<file path="config.mk">
export PLATFORM = asap7
export DESIGN_NAME = fifo_wr_arbiter
export DESIGN_NICKNAME = d
export VERILOG_FILES = /design/src/rtl/fifo_arb_pkg.sv /design/src/rtl/fifo_rr_picker.sv /design/src/rtl/fifo_wr_arbiter.sv
export SDC_FILE = /design/constraint.sdc
export NUM_CORES = 1
export LEC_CHECK = 0
export ABC_AREA = 1
export ABC_CLOCK_PERIOD_IN_PS = 290
export BUFFER_PORTS_ARGS = -buffer_cell BUFx2_ASAP7_75t_R
export CAP_MARGIN = 10
export CORE_UTILIZATION = 35
export CORNER = TC
export DETAILED_ROUTE_END_ITERATION = 8
export PLACE_DENSITY = 0.73
export SLEW_MARGIN = 20
export SYNTH_ARGS = -nofsm -noshare
export SYNTH_HDL_FRONTEND = slang
export SYNTH_SLANG_ARGS = --single-unit
</file>
<file path="constraint.sdc">
# times in ps, capacitances in fF
create_clock -name clk -period 290 [get_ports clk]
set_input_delay 43.5 -clock clk [delete_from_list [all_inputs] [get_ports clk]]
set_output_delay 43.5 -clock clk [all_outputs]
set_load 1 [all_outputs]
</file>
<file path="src/rtl/fifo_arb_pkg.sv">
// Shared definitions for the FIFO write arbiter: FSM state encoding and
// the grant-index width helper.
package fifo_arb_pkg;

    // Arbiter FSM: IDLE picks a winner, BURST streams that winner's beats.
    typedef enum logic {
        ST_IDLE  = 1'b0,
        ST_BURST = 1'b1
    } state_t;

    // Width of a producer index (GRANT_W); never narrower than one bit.
    function automatic int grant_width(input int n);
        return (n > 1) ? $clog2(n) : 1;
    endfunction

endpackage

</file>
<file path="src/rtl/fifo_rr_picker.sv">
// Combinational round-robin picker: finds the first asserted request
// starting just after last_grant, wrapping modulo NUM_REQ.
module fifo_rr_picker
    import fifo_arb_pkg::*;
#(
    parameter int NUM_REQ = 4,
    parameter int GRANT_W = grant_width(NUM_REQ)
) (
    input  logic [NUM_REQ-1:0] req,
    input  logic [GRANT_W-1:0] last_grant,
    output logic               found,
    output logic [GRANT_W-1:0] idx
);

    // src[k] is the producer index sitting at rotated position k, so the
    // same table rotates the request vector and un-rotates the winner.
    logic [NUM_REQ-1:0] rot;
    logic [GRANT_W-1:0] src [NUM_REQ];

    for (genvar gi = 0; gi < NUM_REQ; gi++) begin : g_rot
        assign src[gi] = GRANT_W'((int'(last_grant) + 1 + gi) % NUM_REQ);
        assign rot[gi] = req[src[gi]];
    end

    // Priority-encode the rotated vector (lowest offset wins) and map back.
    always_comb begin
        found = 1'b0;
        idx   = '0;
        for (int i = NUM_REQ - 1; i >= 0; i--) begin
            if (rot[i]) begin
                found = 1'b1;
                idx   = src[i];
            end
        end
    end

endmodule

</file>
<file path="src/rtl/fifo_wr_arbiter.sv">
// Round-robin write arbiter in front of a synchronous FIFO. One producer
// holds the grant for up to MAX_BURST beats; writes are gated by fifo_full.
module fifo_wr_arbiter
    import fifo_arb_pkg::*;
#(
    parameter int DATA_WIDTH = 8,
    parameter int NUM_REQ    = 4,
    parameter int MAX_BURST  = 4
) (
    input  logic                            clk,
    input  logic                            rst,
    input  logic [NUM_REQ-1:0]              req_valid,
    input  logic [NUM_REQ*DATA_WIDTH-1:0]   req_data,
    output logic [NUM_REQ-1:0]              req_ready,
    input  logic                            fifo_full,
    output logic                            fifo_wr_en,
    output logic [DATA_WIDTH-1:0]           fifo_data_in,
    output logic                            grant_valid,
    output logic [grant_width(NUM_REQ)-1:0] grant_id
);

    localparam int GRANT_W = grant_width(NUM_REQ);
    localparam int CNT_W   = $clog2(MAX_BURST) + 1;
    localparam logic [CNT_W-1:0]   LAST_BEAT  = CNT_W'(MAX_BURST - 1);
    localparam logic [GRANT_W-1:0] RESET_LAST = GRANT_W'(NUM_REQ - 1);

    state_t             state_reg, state_next;
    logic [GRANT_W-1:0] grant_id_reg, grant_id_next;
    logic               grant_valid_reg, grant_valid_next;
    logic [CNT_W-1:0]   beat_cnt_reg, beat_cnt_next;
    logic [GRANT_W-1:0] last_grant_reg, last_grant_next;

    logic                  pick_found;
    logic [GRANT_W-1:0]    pick_idx;
    logic                  sel_valid;
    logic                  accept;
    logic                  release_grant;
    logic [DATA_WIDTH-1:0] data_arr [NUM_REQ];

    for (genvar gi = 0; gi < NUM_REQ; gi++) begin : g_unpack
        assign data_arr[gi] = req_data[gi*DATA_WIDTH +: DATA_WIDTH];
    end

    fifo_rr_picker #(
        .NUM_REQ (NUM_REQ),
        .GRANT_W (GRANT_W)
    ) u_picker (
        .req        (req_valid),
        .last_grant (last_grant_reg),
        .found      (pick_found),
        .idx        (pick_idx)
    );

    // Handshake is combinational from the registered grant: only the
    // granted producer can see ready, and never while the FIFO is full.
    assign sel_valid = req_valid[grant_id_reg];
    assign accept    = (state_reg == ST_BURST) && sel_valid && !fifo_full;

    for (genvar gi = 0; gi < NUM_REQ; gi++) begin : g_ready
        assign req_ready[gi] = accept && (grant_id_reg == GRANT_W'(gi));
    end

    assign fifo_wr_en   = accept;
    assign fifo_data_in = (state_reg == ST_BURST) ? data_arr[grant_id_reg] : '0;
    assign grant_valid  = grant_valid_reg;
    assign grant_id     = grant_id_reg;

    // Next-state logic: arbitrate in IDLE, count beats and decide release in BURST.
    always_comb begin
        state_next       = state_reg;
        grant_id_next    = grant_id_reg;
        grant_valid_next = grant_valid_reg;
        beat_cnt_next    = beat_cnt_reg;
        last_grant_next  = last_grant_reg;
        release_grant    = 1'b0;

        case (state_reg)
            ST_IDLE: begin
                if (pick_found) begin
                    grant_id_next    = pick_idx;
                    grant_valid_next = 1'b1;
                    beat_cnt_next    = '0;
                    state_next       = ST_BURST;
                end
            end
            ST_BURST: begin
                if (accept) begin
                    if (beat_cnt_reg == LAST_BEAT) begin
                        release_grant = 1'b1;
                    end else begin
                        beat_cnt_next = beat_cnt_reg + CNT_W'(1);
                    end
                end else if (!sel_valid) begin
                    release_grant = 1'b1;
                end
                // Full with valid held: stall with grant and count frozen.
            end
            default: state_next = ST_IDLE;
        endcase

        // Releasing remembers the owner so the next scan starts after it.
        if (release_grant) begin
            last_grant_next  = grant_id_reg;
            grant_valid_next = 1'b0;
            grant_id_next    = '0;
            beat_cnt_next    = '0;
            state_next       = ST_IDLE;
        end
    end

    // Grant state register; reset aborts any burst and favours producer 0 next.
    always_ff @(posedge clk or posedge rst) begin
        if (rst) begin
            state_reg       <= ST_IDLE;
            grant_id_reg    <= '0;
            grant_valid_reg <= 1'b0;
            beat_cnt_reg    <= '0;
            last_grant_reg  <= RESET_LAST;
        end else begin
            state_reg       <= state_next;
            grant_id_reg    <= grant_id_next;
            grant_valid_reg <= grant_valid_next;
            beat_cnt_reg    <= beat_cnt_next;
            last_grant_reg  <= last_grant_next;
        end
    end

endmodule

</file>
==> run metrics, run 1 <==
Die Height=8.89 um; Post-Syn Area per Cell=0.127 um^2; Pre-antenna DRT Iters=2; num rows=25; Post-Syn Instances=131; Tightest Pin Transition=79.7 ps; f_max=roughly 3200 MHz; cell-by-cell trace of the critical path=BUFx6f -> AND2x4 -> NAND2x2 -> AND2x4 -> AOI21x1 -> INVx2 -> NOR2x2 -> AND2x2 -> BUFx3; status=finished with violations; critical path class=flop to output port; ANT cells=0; final hold vios=0; Sw Ratio=47.2%; xor and xnor area share after synthesis=2.89%; first-pass GRT wire length=~600 um; CTS Buf Count=3; crit end category=output port; Cell Area, Synth=16.6 um^2; compound-cell area share of the yosys netlist=36.3%; clk slew on worst S/H paths=18 ps; routed wl M4=54 um; Clock Tree Root=BUFx2; Lkg Pwr=18.6 nW; CTS HTree Levels=1; crit start category=flop; normalized max-slew margin=75.1%; initial DRC count=17; clk sinks=9; number of global-route vias before repair=1361; slowest CP cell=DFFASRHQNx1; clock buffer depth=2; worst hold path type=input port to async pin; clock power share=under 10%; Int Pwr=0.231 mW; # hold bufs at CTS=0; Logic pwr share=79.2%; starting density of the core=35.9%; Adder-Cell Fraction of Synth Area=0%; Critical Path RT=247 ps; Worst-Skew Late Latency=39 ps; CP bufs+invs=3; most frequent cell on the critical path=AND2x4; skew final=2.75 ps; failing checks=negative setup slack; pin count of the biggest net entering global routing=11; Net Sw Power=0.206 mW; post-synthesis simple-gate area fraction=between 30% and 40%; Antenna Nets Post-Route=0; # IOs=55; register share of total power=between 10 and 15%; share of post-route cells with drive strength above 1=56.1%; GRT Resource Usage Total=5.97%; total gr overflow=0; crit-path leading delay family=simple AND/OR/NAND/NOR gates; CP Max Fanout=6; pwr/cell area=18400 nW/um^2; sequential area share after synthesis=20.5%; Crit path largest cell delay=62 ps; Vias=1409; Distinct cells, synth=28; final WL=372 um; Die Wd=8.89 um; Layout area overhead=42.2%; Pins Over Slew Limit=0; Die ar.=79.1 um^2; number of flip-flops in the largest register=3; M3 WL=~160 um; Max VDD drop=3.15 mV; wire length on M2=151 um; crit path DAT=268 ps; gpl congestion=about 0.52; min setup slack post-route=-21.1 ps; final net count=245; # setup viols final=13; Synth warnings=1; post-DP HPWL=around 320 um; Routed WL per cell=1.46 um; drt via density=5.53; RSZ-0062 raised after global routing=true; post-route minimum period=approximately 310 ps; Core Util, Final=51.1%; R2R setup slack=between 15 and 20 ps; core region area=46.3 um^2; Port Buffers=54; #FFs+latches synth=9; dominant combinational cell family by area after synthesis=compound AO/OA/AOI/OAI gates; Max-Cap Viols=0; Tcrit/Tclk final=107%; overall power=between 0.4 and 0.5 mW; TritonCTS clock tree=built; DRC violations left=0
cell usage after synthesis:
cell,instances,area [um^2]
INVx5,1,0.102
BUFx2,2,0.146
AOI211x1,1,0.175
AND2x2,7,0.612
INVx2,2,0.117
AOI21x1,7,0.816
OR4x1,1,0.102
DFFASRHQNx1,9,3.41
TIEHIx1,1,0.0437
INVx4,1,0.0875
NAND2x1,13,1.14
INVx1,9,0.394
NOR2x1,11,0.962
AO22x1,16,2.10
XOR2x2,2,0.321
NOR2x2,6,0.875
AO21x2,2,0.204
AOI22x1,1,0.146
NAND2x2,4,0.583
INVx8,1,0.146
OA21x2,8,0.816
BUFx6f,2,0.292
OR2x2,1,0.0875
AO21x1,3,0.262
AND2x4,5,0.729
OAI21x1,13,1.52
XNOR2x2,1,0.160
NOR3x2,1,0.292
per-layer routing:
metal  global-route usage (%)  share of wire, %  up-vias
M7                          0                 0        -
M6                          0                 0        0
M5                       1.66               2.7        0
M4                       2.11                15       15
M3                       11.3                42      101
M2                       13.9                41      710
M1                          -                 -      583
cell usage in the layout (no fill, tap or decap), types with 7 or more instances in the layout:
cell type	netlist	final
AND2x2	7	7
AO22x1	16	16
AOI21x1	7	7
BUFx2	2	54
BUFx3	0	13
DFFASRHQNx1	9	9
INVx1	9	9
NAND2x1	13	12
NOR2x1	11	9
NOR2x2	6	8
OA21x2	8	8
OAI21x1	13	13
TIEHIx1	1	9
power groups by stage:
stage / sequential [mW] / clock, mW / combinational (mW)
final: 0.0646 / 0.0261 / 0.346
after global routing: 0.0654 / 0.0289 / 0.363
after CTS: 0.0647 / 0.0271 / 0.348
after detailed placement: 0.0699 / 0 / 0.328
after global placement: 0.0695 / 0 / 0.325
after floorplan: 0.0701 / 0 / 0.258
kinds of logic after synthesis:
logic type,after synthesis
and+or+nand+nor,49
other,1
buffers and inverters,18
AOI/OAI and AO/OA,51
xor gates and xnor gates,3
DFF,9
stage by stage:
step	area, um^2	cells	setup slack [ps]	hold WS (ps)	setup TNS, ps
after global routing	23.7	255	-32.1	17.2	-299
after CTS	23.6	255	-21.8	18.0	-201
after detailed placement	22.7	247	-0.0752	55.7	-0.0752
after global placement	22.7	247	2.00	55.6	0
after floorplan	17.0	139	17.4	42.3	0
final	23.7	255	-21.1	18.5	-166
worst paths after layout:
| check | endpoint | start | cells after the start |
|---|---|---|---|
| max | req_ready[2] | grant_id[0] | 9 |
| min | grant_id[1] | rst | 2 |
| max reg2reg | grant_valid | grant_id[1] | 9 |
| min reg2reg | beat_cnt_reg[2] | beat_cnt_reg[2] | 1 |
| max in group asynchronous | last_grant_reg[0] | rst | 2 |
| min in group clk | beat_cnt_reg[1] | fifo_full | 3 |
what timing repair did:
action | CTS | global route
setup endpoints to repair | 13 | 13
pin swaps | 8 | 0
setup buffers | 4 | 0
gates resized for setup | 7 | 1
endpoints found under the hold margin | 0 | 0
final cells by class:
class                   instances  area, um^2
repair buffers                 66        5.19
inverters                      14       0.846
fillers                       261        22.6
clock buffers                   4       0.292
well taps                      50        1.46
tie cells                       9       0.394
multi-input cells             103        12.1
flip-flops and latches          9        3.41
(Power assumes the default switching activity.)
==> inputs of run 2 (changes only) <==
- ABC_AREA: 1 -> not set
- PLACE_DENSITY: 0.73 -> 0.75
==> run metrics, run 2 <==
Port Buffers=54; min setup slack post-route=-27.9 ps; Adder-Cell Fraction of Synth Area=0%; # setup viols final=13; slowest CP cell=DFFASRHQNx1; Cell Area, Synth=roughly 14 um^2; skew final=1.99 ps; critical path class=flop to output port; worst hold path type=input port to async pin; dominant combinational cell family by area after synthesis=compound AO/OA/AOI/OAI gates; Post-Syn Area per Cell=0.113 um^2; commonest cells after routing, fill and taps aside=53 x BUFx2, 19 x AO21x1, 19 x AND2x2; pin count of the biggest net entering global routing=16; num rows=23; FF-to-FF Start=grant_id[0]; M3 WL=151 um; TritonCTS clock tree=built; Critical Path RT=247 ps; compound-cell area share of the yosys netlist=36.7%; first-pass GRT wire length=571 um; Die ar.=between 60 and 70 um^2; crit end category=output port; drt via density=approximately 5.6; Synth warnings=1; Max VDD drop=roughly 4.8 mV; Pre-antenna DRT Iters=3; most common cell after layout, fill and taps aside=BUFx2; number of flip-flops in the largest register=3; Primary FF master, synth=DFFASRHQNx1; Commonest cells post-synth=19 x AND2x2, 19 x AO21x1, 12 x INVx1, 11 x OA211x2; Distinct cells, synth=27; clk slew on worst S/H paths=~18 ps; crit path DAT=274 ps; post-synthesis simple-gate area fraction=27.5%; cell-by-cell trace of the critical path=BUFx6f -> NAND2x2 -> OA211x2 -> OR3x1 -> NOR2x2 -> AND3x2 -> BUFx3; dpl ws=10.1 ps; Synth top area share=24.6%; Multi-input gate area=roughly 9 um^2; share of post-route cells with drive strength above 1=63.9%; CP Max Fanout=8; post-route insts no fill=240; number of global-route vias before repair=1293; CP bufs+invs=2; starting density of the core=35.6%; core region area=38.9 um^2; final WL=351 um; RSZ-0062 raised after global routing=true; Max-Cap Viols=0; initial DRC count=18; post-DP HPWL=290 um; crit-path leading delay family=simple AND/OR/NAND/NOR gates; Pins Over Slew Limit=0; Tightest Pin Transition=84.4 ps; DRC violations left=0; R2R cell count=7; failing checks=negative setup slack; Worst-Skew Late Latency=roughly 38 ps; Post-Syn Instances=123; post-route minimum period=318 ps; async set-reset flop share out of synthesis=between 90% and 100%; Crit path largest cell delay=around 60 ps; CTS HTree Levels=1; gpl congestion=between 0.5 and 0.6; # IOs=55; overall power=0.367 mW; crit start category=flop; cell area after placement=roughly 19 um^2; Sequential Area=3.41 um^2; CTS Buf Count=3; final net count=~230; Tcrit/Tclk final=110%; Antenna Nets Post-Route=0; CP Depth=7; top cells by area, synth=DFFASRHQNx1 25%, AND2x2 12%, AO21x1 12%, OA211x2 9.3%, OR2x2 5.7%; fillers=236; clock buffer depth=2; GRT Resource Usage Total=about 6.4%; Clock Tree Root=BUFx2; CP startpoint=grant_id[0]; status=finished with violations; sequential area share after synthesis=24.6%; Layout area overhead=47.5%; Routed WL per cell=~1.5 um; post-route cell area=20.4 um^2; ANT cells=0; final hold vios=0; Vias=1334; xor and xnor area share after synthesis=0%; #FFs+latches synth=9; total gr overflow=0; Die Height=8.29 um; clk sinks=9; f_max=3150 MHz; # hold bufs at CTS=0; Die Wd=8.29 um; Lkg Pwr=16.1 nW; routed wl M4=56 um; normalized max-slew margin=73.6%; wire length on M2=roughly 120 um; pwr/cell area=around 18000 nW/um^2; Inst Count DP=230; Yosys top cell by area=DFFASRHQNx1
[run 2: cell types whose count changed after synthesis, moves of 8 or more]
cell	change
AO21x1	+16
AO22x1	-15
AND2x2	+12
OAI21x1	-12
NAND2x1	-11
OA211x2	+11
NOR2x1	-8
OR2x2	+8
[run 2: final cells by class]
class                   instances  area share, %
flip-flops and latches          9           16.7
well taps                      46           6.57
multi-input cells              89           43.8
inverters                      15           3.50
clock buffers                   4           1.43
tie cells                       9           1.93
repair buffers                 68           26.1
[run 2: per-layer routing]
layer	up-vias	global-route usage [%]	part of all wire (%)
M5	0	2.50	5.1
M4	18	2.50	16
M6	0	0	0
M7	-	0	0
M3	90	11.5	43
M2	671	14.9	35
M1	555	-	-
[run 2: path summary, 6_finish.rpt]
kind                                endpoint  slack, ps
max                             req_ready[2]        -28
min                          beat_cnt_reg[2]         20
max reg2reg                  beat_cnt_reg[0]         27
min reg2reg                  beat_cnt_reg[2]         53
max in group asynchronous  last_grant_reg[0]        225
min in group clk             beat_cnt_reg[0]         40
[run 2: worst register-to-register path, delay by kind of cell, from the launching register on]
kind            cells  stage delay, ps
buf+inv             2              53
simple gates        3              61
flops               1              59
compound gates      2              73
[run 2: where the power goes]
group          internal (mW)  switching [mW]
clock network         0.0139          0.0126
registers             0.0549          0.0135
logic                  0.156           0.117
total                  0.225           0.143
[run 2: cells by family after synthesis]
| family | count (synthesis) |
|---|---|
| buffers and inverters | 24 |
| DFF | 9 |
| AOI/OAI and AO/OA | 47 |
| and+or+nand+nor | 42 |
| other | 1 |
[run 2: metrics by stage]
| step | TNS (ps) | hold WS [ps] | utilization, % |
|---|---|---|---|
| floorplan | 0 | 42.3 | - |
| global placement | 0 | 54.1 | 50.0 |
| detailed placement | 0 | 54.6 | 50.0 |
| CTS | -253 | 20.0 | 52.1 |
| global route | -371 | 20.6 | 52.5 |
| finish | -267 | 19.7 | 52.5 |
[run 2: what timing repair did]
item,4_1_cts,5_1_grt
setup buffers,5,1
gates resized for setup,7,1
pin swaps,8,2
endpoints found under the setup margin,13,13
==> inputs of run 3 (changes only) <==
- CAP_MARGIN: 10 -> 20
- CORE_ASPECT_RATIO: not set -> 1.4
==> run metrics, run 3 (synthesized netlist as in run 2, its figures left out) <==
Antenna Nets Post-Route=0; Clock Tree Root=BUFx2; final net count=approximately 230; drt via density=5.37; crit start category=flop; cell area after placement=19.4 um^2; starting density of the core=between 30 and 40%; share of post-route cells with drive strength above 1=63.2%; normalized max-slew margin=75.9%; number of global-route vias before repair=1294; first-pass GRT wire length=563 um; Layout area overhead=49.9%; Port Buffers=54; CTS HTree Levels=1; gpl congestion=0.484; TritonCTS clock tree=built; # hold bufs at CTS=0; # IOs=55; core region area=38.2 um^2; overall power=0.379 mW; status=finished with violations; Max-Cap Viols=0; CP Max Fanout=7; Tightest Pin Transition=77.2 ps; Critical Path RT=247 ps; Lkg Pwr=16.4 nW; clock buffer depth=2; Tcrit/Tclk final=109%; critical path class=flop to output port; commonest cells after routing, fill and taps aside=52 x BUFx2, 19 x AO21x1, 18 x AND2x2; clk sinks=9; crit path DAT=274 ps; worst hold slack=17.0 ps; DRC violations left=0; Vias=between 1000 and 1500; skew final=2.73 ps; Die Wd=7.32 um; Max VDD drop=5.99 mV; number of flip-flops in the largest register=3; Pins Over Slew Limit=0; min setup slack post-route=-27.3 ps; Die ar.=69.1 um^2; clk slew on worst S/H paths=19 ps; post-route minimum period=317 ps; initial DRC count=12; total gr overflow=0; Die Height=9.44 um; GRT Resource Usage Total=under 10%; Pre-antenna DRT Iters=2; post-route cell area=20.8 um^2; post-DP HPWL=290 um; Routed WL per cell=1.42 um; pwr/cell area=18200 nW/um^2; CTS Buf Count=3; RSZ-0062 raised after global routing=true; final WL=350 um; num rows=27; # setup viols final=13; failing checks=negative setup slack; ANT cells=0; pin count of the biggest net entering global routing=22; final hold vios=0; most common cell after layout, fill and taps aside=BUFx2; crit end category=output port; f_max=approximately 3200 MHz; Worst-Skew Late Latency=39 ps; worst hold path type=input port to async pin
run 3: critical path, cell delays in order (launching register included):
cell and delay (ps):
DFFASRHQNx1 61, BUFx6f 23, NAND2x1 8, OA211x2 36, OR3x1 40, NOR2x2 19, AND3x2 30, BUFx3 17
run 3: layer usage:
metal,vias up,global-route usage (%),routed length (um)
M7,-,0,0
M6,0,0,0
M5,0,2.44,13
M4,16,1.94,55
M3,84,13.3,170
M2,673,13.1,110
M1,553,-,-
run 3: timing repair:
item | CTS | global route
endpoints found under the hold margin | 0 | 0
pin swaps | 6 | 1
gates resized for setup | 11 | 0
setup buffers | 4 | 2
gates cloned | 2 | 0
endpoints found under the setup margin | 13 | 13
run 3: final cells by class:
| class | count | area [um^2] |
|---|---|---|
| well taps | 54 | 1.57 |
| flip-flops and latches | 9 | 3.41 |
| repair buffers | 67 | 5.26 |
| tie cells | 9 | 0.394 |
| fillers | 234 | 17.4 |
| inverters | 15 | 0.744 |
| multi-input cells | 89 | 8.95 |
| clock buffers | 4 | 0.423 |
run 3: path summary, 6_finish.rpt:
path	slack (ps)	startpoint	cells past startpoint	endpoint
setup / recovery	-27	grant_id[0]	7	req_ready[3]
hold / removal	17	rst	2	state_reg
setup reg to reg	26	grant_id[0]	7	grant_id[0]
hold reg to reg	54	beat_cnt_reg[2]	1	beat_cnt_reg[2]
max in group asynchronous	228	rst	2	last_grant_reg[0]
min in group clk	41	fifo_full	3	beat_cnt_reg[0]
run 3: power breakdown:
group          switching, mW  leakage, nW  internal (mW)  total [mW]
combinational          0.117         14.4          0.155       0.273
sequential            0.0134         1.50         0.0549      0.0683
clock                 0.0127        0.512         0.0249      0.0376
total                  0.143         16.4          0.235       0.379
run 3: through the flow:
step	std cells	setup WS (ps)	setup TNS, ps	utilization (%)
floorplan	131	26.1	0	-
global placement	235	2.06	0	50.8
detailed placement	235	-0.367	-0.367	50.8
CTS	245	-27.9	-290	53.9
global route	247	-33.6	-372	54.4
finish	247	-27.3	-295	54.4
